--- config.mk ---
export PLATFORM = asap7
export DESIGN_NAME = dm_write_buffer_flat
export DESIGN_NICKNAME = d
export VERILOG_FILES = /design/src/rtl/dm_write_buffer_if.sv /design/src/rtl/dm_write_buffer.sv /design/src/flat_wrapper.sv
export SDC_FILE = /design/constraint.sdc
export NUM_CORES = 1
export LEC_CHECK = 0
export BUFFER_PORTS_ARGS = -buffer_cell BUFx3_ASAP7_75t_R
export CORE_UTILIZATION = 55
export CORNER = TC
export DETAILED_ROUTE_END_ITERATION = 10
export PLACE_DENSITY = 0.76
export SKIP_CTS_REPAIR_TIMING = 1
export SYNTH_ARGS = -nofsm -noshare
export SYNTH_HDL_FRONTEND = slang
export SYNTH_SLANG_ARGS = --single-unit
--- constraint.sdc ---
# times in ps, capacitances in fF
create_clock -name clk -period 3240 [get_ports clk]
set_input_delay 648 -clock clk [delete_from_list [all_inputs] [get_ports clk]]
set_output_delay 648 -clock clk [all_outputs]
set_load 1 [all_outputs]
--- src/rtl/dm_write_buffer_if.sv ---
// Signal bundle for the store write buffer: MEM-stage store/load side plus the
// data-memory write port and occupancy status.
interface dm_write_buffer_if #(
   parameter int DEPTH  = 4,
   parameter int ADDR_W = 32,
   parameter int DATA_W = 32
);
   localparam int CNT_W = $clog2(DEPTH) + 1;

   logic              st_valid;
   logic [ADDR_W-1:0] st_addr;
   logic [DATA_W-1:0] st_data;
   logic [31:0]       st_pc;
   logic              st_ready;
   logic [ADDR_W-1:0] ld_addr;
   logic              ld_hit;
   logic [DATA_W-1:0] ld_data;
   logic              dm_we;
   logic [ADDR_W-1:0] dm_addr;
   logic [DATA_W-1:0] dm_wdata;
   logic [31:0]       dm_pc;
   logic              dm_ready;
   logic [CNT_W-1:0]  count;
   logic              empty;

   modport slave (
      input  st_valid, st_addr, st_data, st_pc, ld_addr, dm_ready,
      output st_ready, ld_hit, ld_data, dm_we, dm_addr, dm_wdata, dm_pc, count, empty
   );

   modport master (
      output st_valid, st_addr, st_data, st_pc, ld_addr, dm_ready,
      input  st_ready, ld_hit, ld_data, dm_we, dm_addr, dm_wdata, dm_pc, count, empty
   );
endinterface

--- src/rtl/dm_write_buffer.sv ---
// FIFO store buffer between MEM stage and data memory, with youngest-match
// load forwarding from all pending entries.
module dm_write_buffer #(
   parameter int DEPTH  = 4,
   parameter int ADDR_W = 32,
   parameter int DATA_W = 32
) (
   input  logic               clk,
   input  logic               reset,
   dm_write_buffer_if.slave   bus
);
   localparam int PTR_W = $clog2(DEPTH);
   localparam int CNT_W = PTR_W + 1;

   logic [ADDR_W-1:0] addr_q [DEPTH];
   logic [DATA_W-1:0] data_q [DEPTH];
   logic [31:0]       pc_q   [DEPTH];
   logic [DEPTH-1:0]  valid;
   logic [PTR_W-1:0]  wr_ptr;
   logic [PTR_W-1:0]  rd_ptr;
   logic [CNT_W-1:0]  cnt;

   logic              full;
   logic              enq;
   logic              deq;
   logic              hit;
   logic [DATA_W-1:0] fwd;
   logic [PTR_W-1:0]  idx;
   logic              unused_ld_offset;

   assign full = (cnt == CNT_W'(DEPTH));
   assign enq  = bus.st_valid && !full;
   assign deq  = (cnt != '0) && bus.dm_ready;

   assign bus.st_ready = !full;
   assign bus.dm_we    = (cnt != '0);
   assign bus.dm_addr  = addr_q[rd_ptr];
   assign bus.dm_wdata = data_q[rd_ptr];
   assign bus.dm_pc    = pc_q[rd_ptr];
   assign bus.count    = cnt;
   assign bus.empty    = (cnt == '0);
   assign bus.ld_hit   = hit;
   assign bus.ld_data  = fwd;

   assign unused_ld_offset = ^bus.ld_addr[1:0];

   // Walk oldest to youngest so the last match seen is the youngest one.
   always_comb begin
      hit = 1'b0;
      fwd = '0;
      idx = rd_ptr;
      for (int i = 0; i < DEPTH; i++) begin
         idx = rd_ptr + PTR_W'(i);
         if (valid[idx] && (addr_q[idx][ADDR_W-1:2] == bus.ld_addr[ADDR_W-1:2])) begin
            hit = 1'b1;
            fwd = data_q[idx];
         end
      end
   end

   always_ff @(posedge clk or posedge reset) begin
      if (reset) begin
         wr_ptr <= '0;
         rd_ptr <= '0;
         cnt    <= '0;
         valid  <= '0;
         for (int i = 0; i < DEPTH; i++) begin
            addr_q[i] <= '0;
            data_q[i] <= '0;
            pc_q[i]   <= '0;
         end
      end else begin
         if (enq) begin
            addr_q[wr_ptr] <= bus.st_addr;
            data_q[wr_ptr] <= bus.st_data;
            pc_q[wr_ptr]   <= bus.st_pc;
            valid[wr_ptr]  <= 1'b1;
            wr_ptr         <= wr_ptr + PTR_W'(1);
         end
         // enq and deq never target the same slot: enq needs !full, deq needs !empty.
         if (deq) begin
            valid[rd_ptr] <= 1'b0;
            rd_ptr        <= rd_ptr + PTR_W'(1);
         end
         if (enq && !deq) begin
            cnt <= cnt + CNT_W'(1);
         end else if (deq && !enq) begin
            cnt <= cnt - CNT_W'(1);
         end
      end
   end
endmodule

--- src/flat_wrapper.sv ---
// flat-port wrapper written by rule: the top's interface ports become plain ports
module dm_write_buffer_flat 
#(
   parameter int DEPTH  = 4,
   parameter int ADDR_W = 32,
   parameter int DATA_W = 32
)
  (clk, reset, bus_st_valid, bus_st_addr, bus_st_data, bus_st_pc, bus_ld_addr, bus_dm_ready, bus_st_ready, bus_ld_hit, bus_ld_data, bus_dm_we, bus_dm_addr, bus_dm_wdata, bus_dm_pc, bus_count, bus_empty);
  dm_write_buffer_if #(.DEPTH(DEPTH), .ADDR_W(ADDR_W), .DATA_W(DATA_W)) bus_i ();
  input  logic clk;
  input  logic reset;
  input wire logic [$bits(bus_i.st_valid)-1:0] bus_st_valid;
  input wire logic [$bits(bus_i.st_addr)-1:0] bus_st_addr;
  input wire logic [$bits(bus_i.st_data)-1:0] bus_st_data;
  input wire logic [$bits(bus_i.st_pc)-1:0] bus_st_pc;
  input wire logic [$bits(bus_i.ld_addr)-1:0] bus_ld_addr;
  input wire logic [$bits(bus_i.dm_ready)-1:0] bus_dm_ready;
  output wire logic [$bits(bus_i.st_ready)-1:0] bus_st_ready;
  output wire logic [$bits(bus_i.ld_hit)-1:0] bus_ld_hit;
  output wire logic [$bits(bus_i.ld_data)-1:0] bus_ld_data;
  output wire logic [$bits(bus_i.dm_we)-1:0] bus_dm_we;
  output wire logic [$bits(bus_i.dm_addr)-1:0] bus_dm_addr;
  output wire logic [$bits(bus_i.dm_wdata)-1:0] bus_dm_wdata;
  output wire logic [$bits(bus_i.dm_pc)-1:0] bus_dm_pc;
  output wire logic [$bits(bus_i.count)-1:0] bus_count;
  output wire logic [$bits(bus_i.empty)-1:0] bus_empty;
  assign bus_i.st_valid = bus_st_valid;
  assign bus_i.st_addr = bus_st_addr;
  assign bus_i.st_data = bus_st_data;
  assign bus_i.st_pc = bus_st_pc;
  assign bus_i.ld_addr = bus_ld_addr;
  assign bus_i.dm_ready = bus_dm_ready;
  assign bus_st_ready = bus_i.st_ready;
  assign bus_ld_hit = bus_i.ld_hit;
  assign bus_ld_data = bus_i.ld_data;
  assign bus_dm_we = bus_i.dm_we;
  assign bus_dm_addr = bus_i.dm_addr;
  assign bus_dm_wdata = bus_i.dm_wdata;
  assign bus_dm_pc = bus_i.dm_pc;
  assign bus_count = bus_i.count;
  assign bus_empty = bus_i.empty;
  dm_write_buffer #(.DEPTH(DEPTH), .ADDR_W(ADDR_W), .DATA_W(DATA_W)) u_core (.clk(clk), .reset(reset), .bus(bus_i));
endmodule
==> results.json, run 1 <==
{
  "ios": 267,
  "vdd_ir_drop_max_v": 0.00109,
  "die_area_sq_um": 886,
  "detail_route.vias_per_cell": 8.17,
  "ff2ff_setup_slack_ps": 2687,
  "detail_route.wirelength.m2_um": 3710,
  "final_critical_path_setup_slack_ps": 1397,
  "mostFrequentLayoutCells": "OA21x2_ASAP7_75t_R (501), NAND2x1_ASAP7_75t_R (496), DFFASRHQNx1_ASAP7_75t_R (395), TIEHIx1_ASAP7_75t_R (395), AND2x2_ASAP7_75t_R (313)",
  "hp-class": "flop to flop",
  "pwr-share-comb_pct": 64.4,
  "seq_area_frac_synth_pct": 35.3,
  "drive_above_1_share_pct": 37.7,
  "insertedDiodeCount": 0,
  "finalNetCount": 3839,
  "max_cap_violations": 0,
  "rsz_0062_raised_after_global_routing": "no",
  "internal_power_uw": 704,
  "cts_made_buffers": 24,
  "worst-slew-pin-transition_ps": 366,
  "critical_path_arrival_ps": 1195,
  "dr_wl_m3_um": 4980,
  "design_area_sq_um": 467,
  "crit_type": "primary input to primary output",
  "grt_pass1_vias": 27648,
  "failed_checks": "slew limit",
  "dr_wl_m4_um": 1600,
  "yosysUniqueCellTypes": 41,
  "synth_async_sr_flop_share_pct": 100,
  "timing.max_slew.rel_slack_pct": -14.4,
  "cts_root_buffer": "BUFx8_ASAP7_75t_R",
  "share_clk_of_total_power_pct": 9.3,
  "drt-pass1-iter-count": 4,
  "tritoncts": "built",
  "pwr_density_cell_nw_per_um2": 2570,
  "syn_inst": 3269,
  "die_width_um": 29.8,
  "grt_first_pass_wirelength_um": 15900,
  "place.gp.congestion": 0.679,
  "detailedRoute.firstIterationViolations": 762,
  "clkLatencyLatePin_ps": 97,
  "reported_net_switching_power_uw": 497,
  "ant_nets": 0,
  "core-area_sq_um": 763,
  "io_buffers": 264,
  "cts-htree-levels": 1,
  "netSwitchingFraction_pct": 41.3,
  "status": "finished with violations",
  "synth.ff_latch_count": 395,
  "timing.reg2reg.worst_path_depth": 5,
  "p_leak_uw": 0.346,
  "drcViolationCount": 0,
  "die_h_um": 29.8,
  "worstPathRequired_ps": 2592,
  "achievable-frequency_mhz": 542,
  "min_period_ps": 1843,
  "start_kind": "primary input",
  "final_common_cell": "OA21x2_ASAP7_75t_R",
  "initial_utilization_pct": 55.6,
  "cp_max_fanout": 35,
  "finalSetupViolations": 0,
  "clk_pin_slew_ps": 16,
  "power_frac_seq_pct": 26.3,
  "cts-root-to-sink-buffers": 3,
  "row_count": 102,
  "hold_slack_ps": 65.5,
  "post_layout_nonfiller_instances": 3978,
  "setup_tns_ps": 0,
  "wl_per_cell_um": 2.68,
  "timing.hold.worst_endpoint": "u_core.valid[3]",
  "post_dp_cell_area_sq_um": 455,
  "hold_path_origin": "u_core.valid[3]",
  "period_utilization_pct": 56.9,
  "syn-mean-instance-area_sq_um": 0.130,
  "worstReg2RegStart": "u_core.wr_ptr[1]",
  "synth_top_flop_cell": "DFFASRHQNx1_ASAP7_75t_R",
  "via_count": 32499,
  "pre_cts_ws_ps": 1402,
  "groute.usage.overall_pct": 13.9,
  "dp_hpwl_um": 6970,
  "placed_cells_incl_taps": 3932,
  "setup.worst_path.end_class": "primary output",
  "grt_max_degree": 188,
  "routed_wirelength_um": 10700,
  "reg2reg_to": "u_core.addr_q[21]",
  "overflow": 0,
  "final-hold-violation-count": 0,
  "yosys_warnings": 1,
  "final.setup_skew_ps": 8.98,
  "numClockSinks": 395,
  "area_growth_syn_to_fin_pct": 10.1,
  "report.final.slew_viol_count": 102,
  "synthesis.area_sq_um": 424,
  "hold-path-cell-count": 1
}
==> sequential cells by signal, indices dropped and copies added (netlist names) <==
signal	count
u_core.addr_q	128
u_core.bus.count	3
u_core.data_q	128
u_core.pc_q	128
u_core.rd_ptr	2
u_core.valid	4
u_core.wr_ptr	2
==> critical path: stages <==
cell	delay, ps
BUFx3_ASAP7_75t_R	20
INVx1_ASAP7_75t_R	23
AND2x2_ASAP7_75t_R	30
AO22x1_ASAP7_75t_R	30
OR5x1_ASAP7_75t_R	41
OR4x1_ASAP7_75t_R	34
OR4x1_ASAP7_75t_R	44
NOR3x2_ASAP7_75t_R	71
NOR2x1_ASAP7_75t_R	97
BUFx3_ASAP7_75t_R	70
AOI221x1_ASAP7_75t_R	38
BUFx3_ASAP7_75t_R	29
==> synth_stat cells (44+ instances only) <==
| library cell | instances | share of area (%) |
|---|---|---|
| AND2x2_ASAP7_75t_R | 313 | 6.5 |
| BUFx2_ASAP7_75t_R | 267 | 4.6 |
| OAI21x1_ASAP7_75t_R | 63 | 1.7 |
| AO21x1_ASAP7_75t_R | 306 | 6.3 |
| DFFASRHQNx1_ASAP7_75t_R | 395 | 35 |
| NAND2x1_ASAP7_75t_R | 496 | 10 |
| INVx1_ASAP7_75t_R | 174 | 1.8 |
| XNOR2x2_ASAP7_75t_R | 71 | 2.7 |
| OR4x1_ASAP7_75t_R | 58 | 1.4 |
| AOI21x1_ASAP7_75t_R | 122 | 3.4 |
| OR5x1_ASAP7_75t_R | 44 | 1.2 |
| OA21x2_ASAP7_75t_R | 501 | 12 |
| OA211x2_ASAP7_75t_R | 100 | 2.7 |
| NOR2x1_ASAP7_75t_R | 72 | 1.5 |
| OR2x2_ASAP7_75t_R | 50 | 1.0 |
==> per-stage QoR <==
step           util [%]  power, uW
5_1_grt            61.2       1240
3_3_place_gp       59.6       1070
4_1_cts            60.9       1190
2_1_floorplan         -        959
3_5_place_dp       59.6       1070
6_report           61.2       1200
==> power groups by stage <==
stage | Sequential [uW] | Combinational [uW] | Clock (uW)
floorplan | 313 | 647 | 0
global placement | 318 | 751 | 0
detailed placement | 319 | 756 | 0
CTS | 316 | 759 | 113
global route | 320 | 802 | 117
finish | 316 | 773 | 112
==> cell type report <==
class / count / area, sq um
tap: 256 / 7.46
clock inverter: 5 / 0.642
clock buffer: 36 / 9.19
tie: 395 / 17.3
sequential: 395 / 150
fill: 4323 / 296
multi-input combinational: 2411 / 245
timing repair buffer: 305 / 29.4
inverter: 175 / 7.84
==> routing by layer <==
metal	part of all wire [%]	GRT usage (%)
M7	0	0
M6	0.028	0
M5	3.3	2.85
M4	15	5.17
M3	47	26.8
M2	35	34.0
==> how the worst max path moves through the flow <==
stage | from | to
finish | bus_ld_addr[2] | bus_ld_data[30]
global route | bus_ld_addr[2] | bus_ld_data[30]
CTS | bus_ld_addr[2] | bus_ld_data[30]
detailed placement | bus_ld_addr[2] | bus_ld_data[30]
global placement | bus_ld_addr[2] | bus_ld_data[29]
floorplan | reset | u_core.addr_q[0]
==> cell families after synthesis <==
kind of cell    Yosys count  synth area share, %
flops                   395                 35.3
other cells               1               0.0103
buf+inv                 462                 6.84
compound gates         1246                 31.8
simple gates           1089                 23.2
xor+xnor                 76                 2.87
Note: power is estimated with default switching activity, not from simulation.
==> run 2, diff against run 1 <==
- ABC_AREA: unset -> 1
- clock period: 3240 -> 1930 ps (I/O delays scaled with it)
==> run 2 against run 1 <==
The run still ends with slew limit unresolved. First-iteration DRC count down 21%. Largest power group unchanged. Via count increased by 6.6%. Largest cell class unchanged. Clock-buffer cell count decreased by 8. Final area is 11% higher. Routed wire length is 1.3% higher. Critical endpoint unchanged.
==> results.json, run 2 <==
{
  "internal_power_uw": 1250,
  "core-area_sq_um": 857,
  "timing.reg2reg.worst_path_depth": 7,
  "row_count": 108,
  "pwr_density_cell_nw_per_um2": 4740,
  "grt_pass1_vias": 30893,
  "syn-mean-instance-area_sq_um": 0.121,
  "ios": 267,
  "tritoncts": "built",
  "hp-class": "flop to flop",
  "period_utilization_pct": 72.5,
  "rsz_0062_raised_after_global_routing": "no",
  "failed_checks": "slew limit",
  "synth.ff_latch_count": 395,
  "p_leak_uw": 0.342,
  "ant_nets": 0,
  "worst-slew-pin-transition_ps": 503,
  "die_area_sq_um": 987,
  "seq_area_frac_synth_pct": 31.4,
  "timing.max_slew.rel_slack_pct": -57.3,
  "status": "finished with violations",
  "synth_largest_area_cell": "DFFASRHQNx1_ASAP7_75t_R",
  "initial_utilization_pct": 55.6,
  "clk_pin_slew_ps": 18,
  "layout.filler_cells": 4839,
  "hold_slack_ps": 76.4,
  "synthXorXnorAreaFrac_pct": 0.775,
  "max_cap_violations": 0,
  "worst-path-stages": 18,
  "cells_along_the_critical_path": "BUFx6f, INVx8, BUFx6f, NAND2x1, NAND2x1, NOR2x1, OAI21x1, NAND2x1, NOR2x1, NAND2x1, NOR2x1, NAND2x1, NOR2x1, BUFx3, AND2x2, NOR2x1, AOI21x1, BUFx3",
  "grt_first_pass_wirelength_um": 16600,
  "ff_latch_area_sq_um": 150,
  "overflow": 0,
  "setup_tns_ps": 0,
  "groute.usage.overall_pct": 12.9,
  "dp_hpwl_um": 7450,
  "insertedDiodeCount": 0,
  "synth-compound-area-share_pct": 26.8,
  "start_kind": "flop",
  "area_growth_syn_to_fin_pct": 8.57,
  "numClockSinks": 395,
  "worstPathRequired_ps": 1544,
  "critical_path_arrival_ps": 1014,
  "synthesis.area_sq_um": 476,
  "drcViolationCount": 0,
  "clkLatencyLatePin_ps": 103,
  "dr_wl_m3_um": 5370,
  "min_period_ps": 1400,
  "syn_inst": 3925,
  "cp_max_fanout": 123,
  "cts_root_buffer": "BUFx8_ASAP7_75t_R",
  "grt_max_degree": 124,
  "netSwitchingFraction_pct": 49.1,
  "post_synthesis_share_of_cell_area_spent_on_full_adders_half_adders_and_majority_gates_pct": 0,
  "crit_type": "flop to primary output",
  "synth_async_sr_flop_share_pct": 100,
  "reported_net_switching_power_uw": 1200,
  "report.final.slew_viol_count": 150,
  "final_common_cell": "NOR2x1_ASAP7_75t_R",
  "wl_per_cell_um": 2.32,
  "place.gp.congestion": 0.592,
  "vdd_ir_drop_max_v": 0.00219,
  "cts-root-to-sink-buffers": 3,
  "yosys.area.top_type_share_pct": 31.4,
  "crit_buf_inv": 5,
  "synthSimpleGateAreaFrac_pct": 34.1,
  "final.setup_skew_ps": 13.6,
  "final-hold-violation-count": 0,
  "die_width_um": 31.4,
  "routed_wirelength_um": 10800,
  "drive_above_1_share_pct": 17.0,
  "detail_route.wirelength.m2_um": 3760,
  "multiInputGateArea_sq_um": 294,
  "yosys_warnings": 1,
  "cts-htree-levels": 1,
  "share_clk_of_total_power_pct": 7.7,
  "synth_top_flop_cell": "DFFASRHQNx1_ASAP7_75t_R",
  "ff2ff_setup_slack_ps": 1417,
  "achievable-frequency_mhz": 714,
  "crit_path_max_incr_delay_ps": 91,
  "cp_slowest_cell": "BUFx3_ASAP7_75t_R",
  "detail_route.vias_per_cell": 7.45,
  "finalSetupViolations": 0,
  "setup.worst_path.end_class": "primary output",
  "dr_wl_m4_um": 1350,
  "hold-path-cell-count": 2,
  "power_frac_seq_pct": 22.1,
  "pwr-share-comb_pct": 70.3,
  "synth_top_cells_by_area": "DFFASRHQNx1_ASAP7_75t_R (31%), NOR2x1_ASAP7_75t_R (15%), AO21x1_ASAP7_75t_R (11%)",
  "yosysMostFrequentCell": "NOR2x1_ASAP7_75t_R",
  "die_h_um": 31.4,
  "via_count": 34631,
  "detailedRoute.firstIterationViolations": 600,
  "cp_top_family": "simple AND/OR/NAND/NOR gates",
  "io_buffers": 264,
  "mostFrequentLayoutCells": "NOR2x1_ASAP7_75t_R (825), AO21x1_ASAP7_75t_R (596), NAND2x1_ASAP7_75t_R (468)",
  "top_regs": "u_core.addr_q: 128 flops, u_core.data_q: 128 flops, u_core.pc_q: 128 flops",
  "cts_made_buffers": 24,
  "drt-pass1-iter-count": 4,
  "dominant_combinational_cell_family_by_area_after_synthesis": "simple AND/OR/NAND/NOR gates",
  "finalNetCount": 4492,
  "yosysUniqueCellTypes": 31,
  "synthTopCellsByCount": "NOR2x1_ASAP7_75t_R (825), AO21x1_ASAP7_75t_R (596), NAND2x1_ASAP7_75t_R (468)",
  "fin_util_pct": 60.4
}
-- run 2: cell types whose count changed in the layout (fill, tap and decap cells not counted), moves of 70 or more --
cell                 previous run  this run
OA211x2_ASAP7_75t_R           100         0
OAI21x1_ASAP7_75t_R            63       217
XNOR2x2_ASAP7_75t_R            71         1
AO21x1_ASAP7_75t_R            306       596
OA21x2_ASAP7_75t_R            501        14
NOR2x1_ASAP7_75t_R             72       825
AOI21x1_ASAP7_75t_R           122       316
-- run 2: worst register-to-register path: cells and delay by family (launching register included) --
family / cells / stage delay (ps)
flops: 1 / 72
simple gates: 5 / 327
buf+inv: 1 / 68
compound gates: 1 / 31
-- run 2: power groups by stage --
stage	Sequential (uW)	Combinational, uW	Clock, uW
2_1_floorplan	535	1500	0
3_3_place_gp	545	1690	0
3_5_place_dp	546	1710	0
4_1_cts	541	1710	190
5_1_grt	549	1800	197
6_report	541	1720	187
-- run 2: layer usage --
layer	vias to the layer above	share of wire (%)	track usage, %
M1	13211	-	-
M2	19178	35	30.8
M3	2033	50	27.0
M4	207	13	2.93
M5	2	2.8	2.19
M6	0	0	0
M7	-	0	0
-- run 2: area by class of cell --
cell class                      instances  area share, %
Clock buffer                           28           1.52
Clock inverter                         15          0.589
Inverter                              229           1.99
Multi-Input combinational cell       3015           56.8
Sequential cell                       395           29.0
Tap cell                              271           1.53
Tie cell                              395           3.34
Timing Repair Buffer                  300           5.23
-- run 2: kinds of logic after synthesis --
group                     after synthesis
buffers and inverters                 514
and+or+nand+nor                      1767
other                                   1
xor gates and xnor gates               23
DFF                                   395
AOI/OAI and AO/OA                    1225
-- run 2: stage by stage --
step           std cells  setup slack [ps]  total power, uW  area [sq um]
3_5_place_dp        4605               649             2250           506
4_1_cts             4648               545             2440           517
5_1_grt             4648               514             2540           517
6_report            4648               530             2450           517
3_3_place_gp        4605               650             2240           506
2_1_floorplan       4319               445             2040           493
-- run 2: final timing paths --
kind,from,to
min reg2reg,u_core.pc_q[56],u_core.pc_q[56]
min in group asynchronous,reset,u_core.bus.count[0]
max in group asynchronous,reset,u_core.data_q[72]
max,u_core.rd_ptr[0],bus_ld_data[30]
max reg2reg,u_core.bus.count[0],u_core.data_q[73]
min,u_core.pc_q[56],u_core.pc_q[56]
==> run 3, diff against run 2 <==
- clock period: 1930 -> 1450 ps (I/O delays scaled with it)
==> run 3 against run 2 <==
The flow still finishes with violations (slew limit). Combinational power grew 34%. Clock-buffer cell count grew 4. Sequential share of layout area is essentially flat. Flip-flop and latch count is the same. Sequential power grew 33%. Global-route usage is essentially flat. Register-to-register slack lost 470 ps. First-iteration DRC count is the same. Final area shrank 0.11%. Utilization shrank 0.066 points. Cell count is essentially flat. Critical path depth shrank 3.
==> results.json, run 3 (synthesized netlist as in run 2, its figures left out) <==
{
  "die_area_sq_um": 987,
  "io_buffers": 264,
  "cells_along_the_critical_path": "BUFx6f, BUFx10, NAND2x1, OAI21x1, NAND2x1, OAI21x1, XOR2x2, NOR2x1, NAND2x1, NOR2x1, NAND2x2, BUFx3, NOR3x1, AOI21x1, BUFx3",
  "finalSetupViolations": 0,
  "design_area_sq_um": 516,
  "die_width_um": 31.4,
  "setup.worst_path.end_class": "primary output",
  "use_m4_pct": 3.29,
  "drt-pass1-iter-count": 4,
  "place.gp.congestion": 0.606,
  "multiInputGateArea_sq_um": 294,
  "numClockSinks": 395,
  "initial_utilization_pct": 55.6,
  "cp_max_fanout": 132,
  "detail_route.vias_per_cell": 7.43,
  "drive_above_1_share_pct": 16.9,
  "worst-slew-pin-transition_ps": 496,
  "final.setup_skew_ps": 16.1,
  "clk_pin_slew_ps": 18,
  "cp_slowest_cell": "NAND2x1_ASAP7_75t_R",
  "layout.filler_cells": 4898,
  "critical_path_arrival_ps": 975,
  "final-hold-violation-count": 0,
  "wl_per_cell_um": 2.32,
  "tritoncts": "built",
  "groute.usage.overall_pct": 12.9,
  "mostFrequentLayoutCells": "NOR2x1_ASAP7_75t_R (825), AO21x1_ASAP7_75t_R (596), NAND2x1_ASAP7_75t_R (468)",
  "achievable-frequency_mhz": 790,
  "crit_path_max_incr_delay_ps": 95,
  "dp_hpwl_um": 7410,
  "finalNetCount": 4490,
  "hp-class": "flop to flop",
  "grt_pass1_vias": 30723,
  "post_dp_cell_area_sq_um": 506,
  "final_critical_path_setup_slack_ps": 185,
  "cts-root-to-sink-buffers": 3,
  "start_kind": "flop",
  "grt_first_pass_wirelength_um": 16600,
  "pre_cts_ws_ps": 417,
  "pwr_density_cell_nw_per_um2": 6340,
  "drcViolationCount": 0,
  "report.final.slew_viol_count": 146,
  "grt_max_degree": 133,
  "min_period_ps": 1265,
  "vdd_ir_drop_max_v": 0.00515,
  "ant_nets": 0,
  "clkLatencyLatePin_ps": 105,
  "p_leak_uw": 0.343,
  "cpMostUsedCell": "NAND2x1_ASAP7_75t_R",
  "area_growth_syn_to_fin_pct": 8.45,
  "cts-htree-levels": 1,
  "detailedRoute.firstIterationViolations": 600,
  "ff_latch_area_sq_um": 150,
  "core-area_sq_um": 857,
  "failed_checks": "slew limit",
  "ios": 267,
  "status": "finished with violations",
  "timing.max_slew.rel_slack_pct": -55.0,
  "period_utilization_pct": 87.3,
  "overflow": 0,
  "cts_made_buffers": 24,
  "row_count": 108,
  "routed_wirelength_um": 10800,
  "cts_root_buffer": "BUFx8_ASAP7_75t_R",
  "die_h_um": 31.4,
  "setup_tns_ps": 0,
  "insertedDiodeCount": 0,
  "global_route.usage.m3_pct": 26.6,
  "grt_most_used_layer": "M2",
  "fin_util_pct": 60.3,
  "max_cap_violations": 0,
  "final_common_cell": "NOR2x1_ASAP7_75t_R",
  "top_regs": "u_core.addr_q: 128 flops, u_core.data_q: 128 flops, u_core.pc_q: 128 flops",
  "via_count": 34534,
  "grt_util_m2_pct": 30.8,
  "rsz_0062_raised_after_global_routing": "no",
  "crit_type": "flop to primary output",
  "worstPathRequired_ps": 1160
}
-- run 3: cell types whose count changed in the layout (fill, tap and decap cells not counted), moves of 2 or more --
cell,delta
BUFx10_ASAP7_75t_R,+7
INVx4_ASAP7_75t_R,-2
CKINVDCx8_ASAP7_75t_R,-2
INVx6_ASAP7_75t_R,+2
CKINVDCx6p67_ASAP7_75t_R,-2
BUFx3_ASAP7_75t_R,-3
BUFx2_ASAP7_75t_R,+2
BUFx6f_ASAP7_75t_R,-4
-- run 3: power by group --
part / total, uW / internal, uW / leakage (uW) / switching [uW]
registers: 722 / 554 / 0.0678 / 169
logic: 2300 / 998 / 0.260 / 1310
clock network: 250 / 127 / 0.0148 / 123
-- run 3: final cells by class --
| cell class | count | share of cell area, % |
|---|---|---|
| Multi-Input combinational cell | 3015 | 56.9 |
| Sequential cell | 395 | 29.0 |
| Inverter | 229 | 1.99 |
| Timing Repair Buffer | 298 | 5.32 |
| Clock buffer | 32 | 1.63 |
| Tie cell | 395 | 3.35 |
| Tap cell | 271 | 1.53 |
| Clock inverter | 10 | 0.288 |
-- run 3: worst paths after layout --
check	slack (ps)	startpoint	cells past startpoint	end
min reg2reg	76	u_core.pc_q[79]	2	u_core.pc_q[79]
max	185	u_core.rd_ptr[0]	15	bus_ld_data[3]
min	76	u_core.pc_q[79]	2	u_core.pc_q[79]
min in group asynchronous	210	reset	2	u_core.bus.count[1]
max reg2reg	942	u_core.bus.count[1]	7	u_core.data_q[107]
max in group asynchronous	922	reset	4	u_core.addr_q[60]
-- run 3: layer usage --
layer  share of wire (%)  wire (um)
M2                    35       3820
M6                 0.028          3
M3                    49       5290
M7                     0          0
M5                   2.9        314
M4                    13       1370
-- run 3: through the flow --
step	power (uW)	hold WS, ps	std cells
after CTS	3260	76.9	4644
after floorplan	2710	74.4	4319
final	3280	76.4	4645
after global routing	3400	78.2	4645
after detailed placement	3000	76.6	4602
after global placement	2980	76.7	4602
-- run 3: critical path: cells and delay by family, from the launching register on --
| family | cells | cell delay (ps) |
|---|---|---|
| AO/OA/AOI/OAI | 3 | 83 |
| XOR/XNOR | 1 | 43 |
| buffers and inverters | 4 | 236 |
| flip-flops | 1 | 85 |
| AND/OR/NAND/NOR | 7 | 243 |
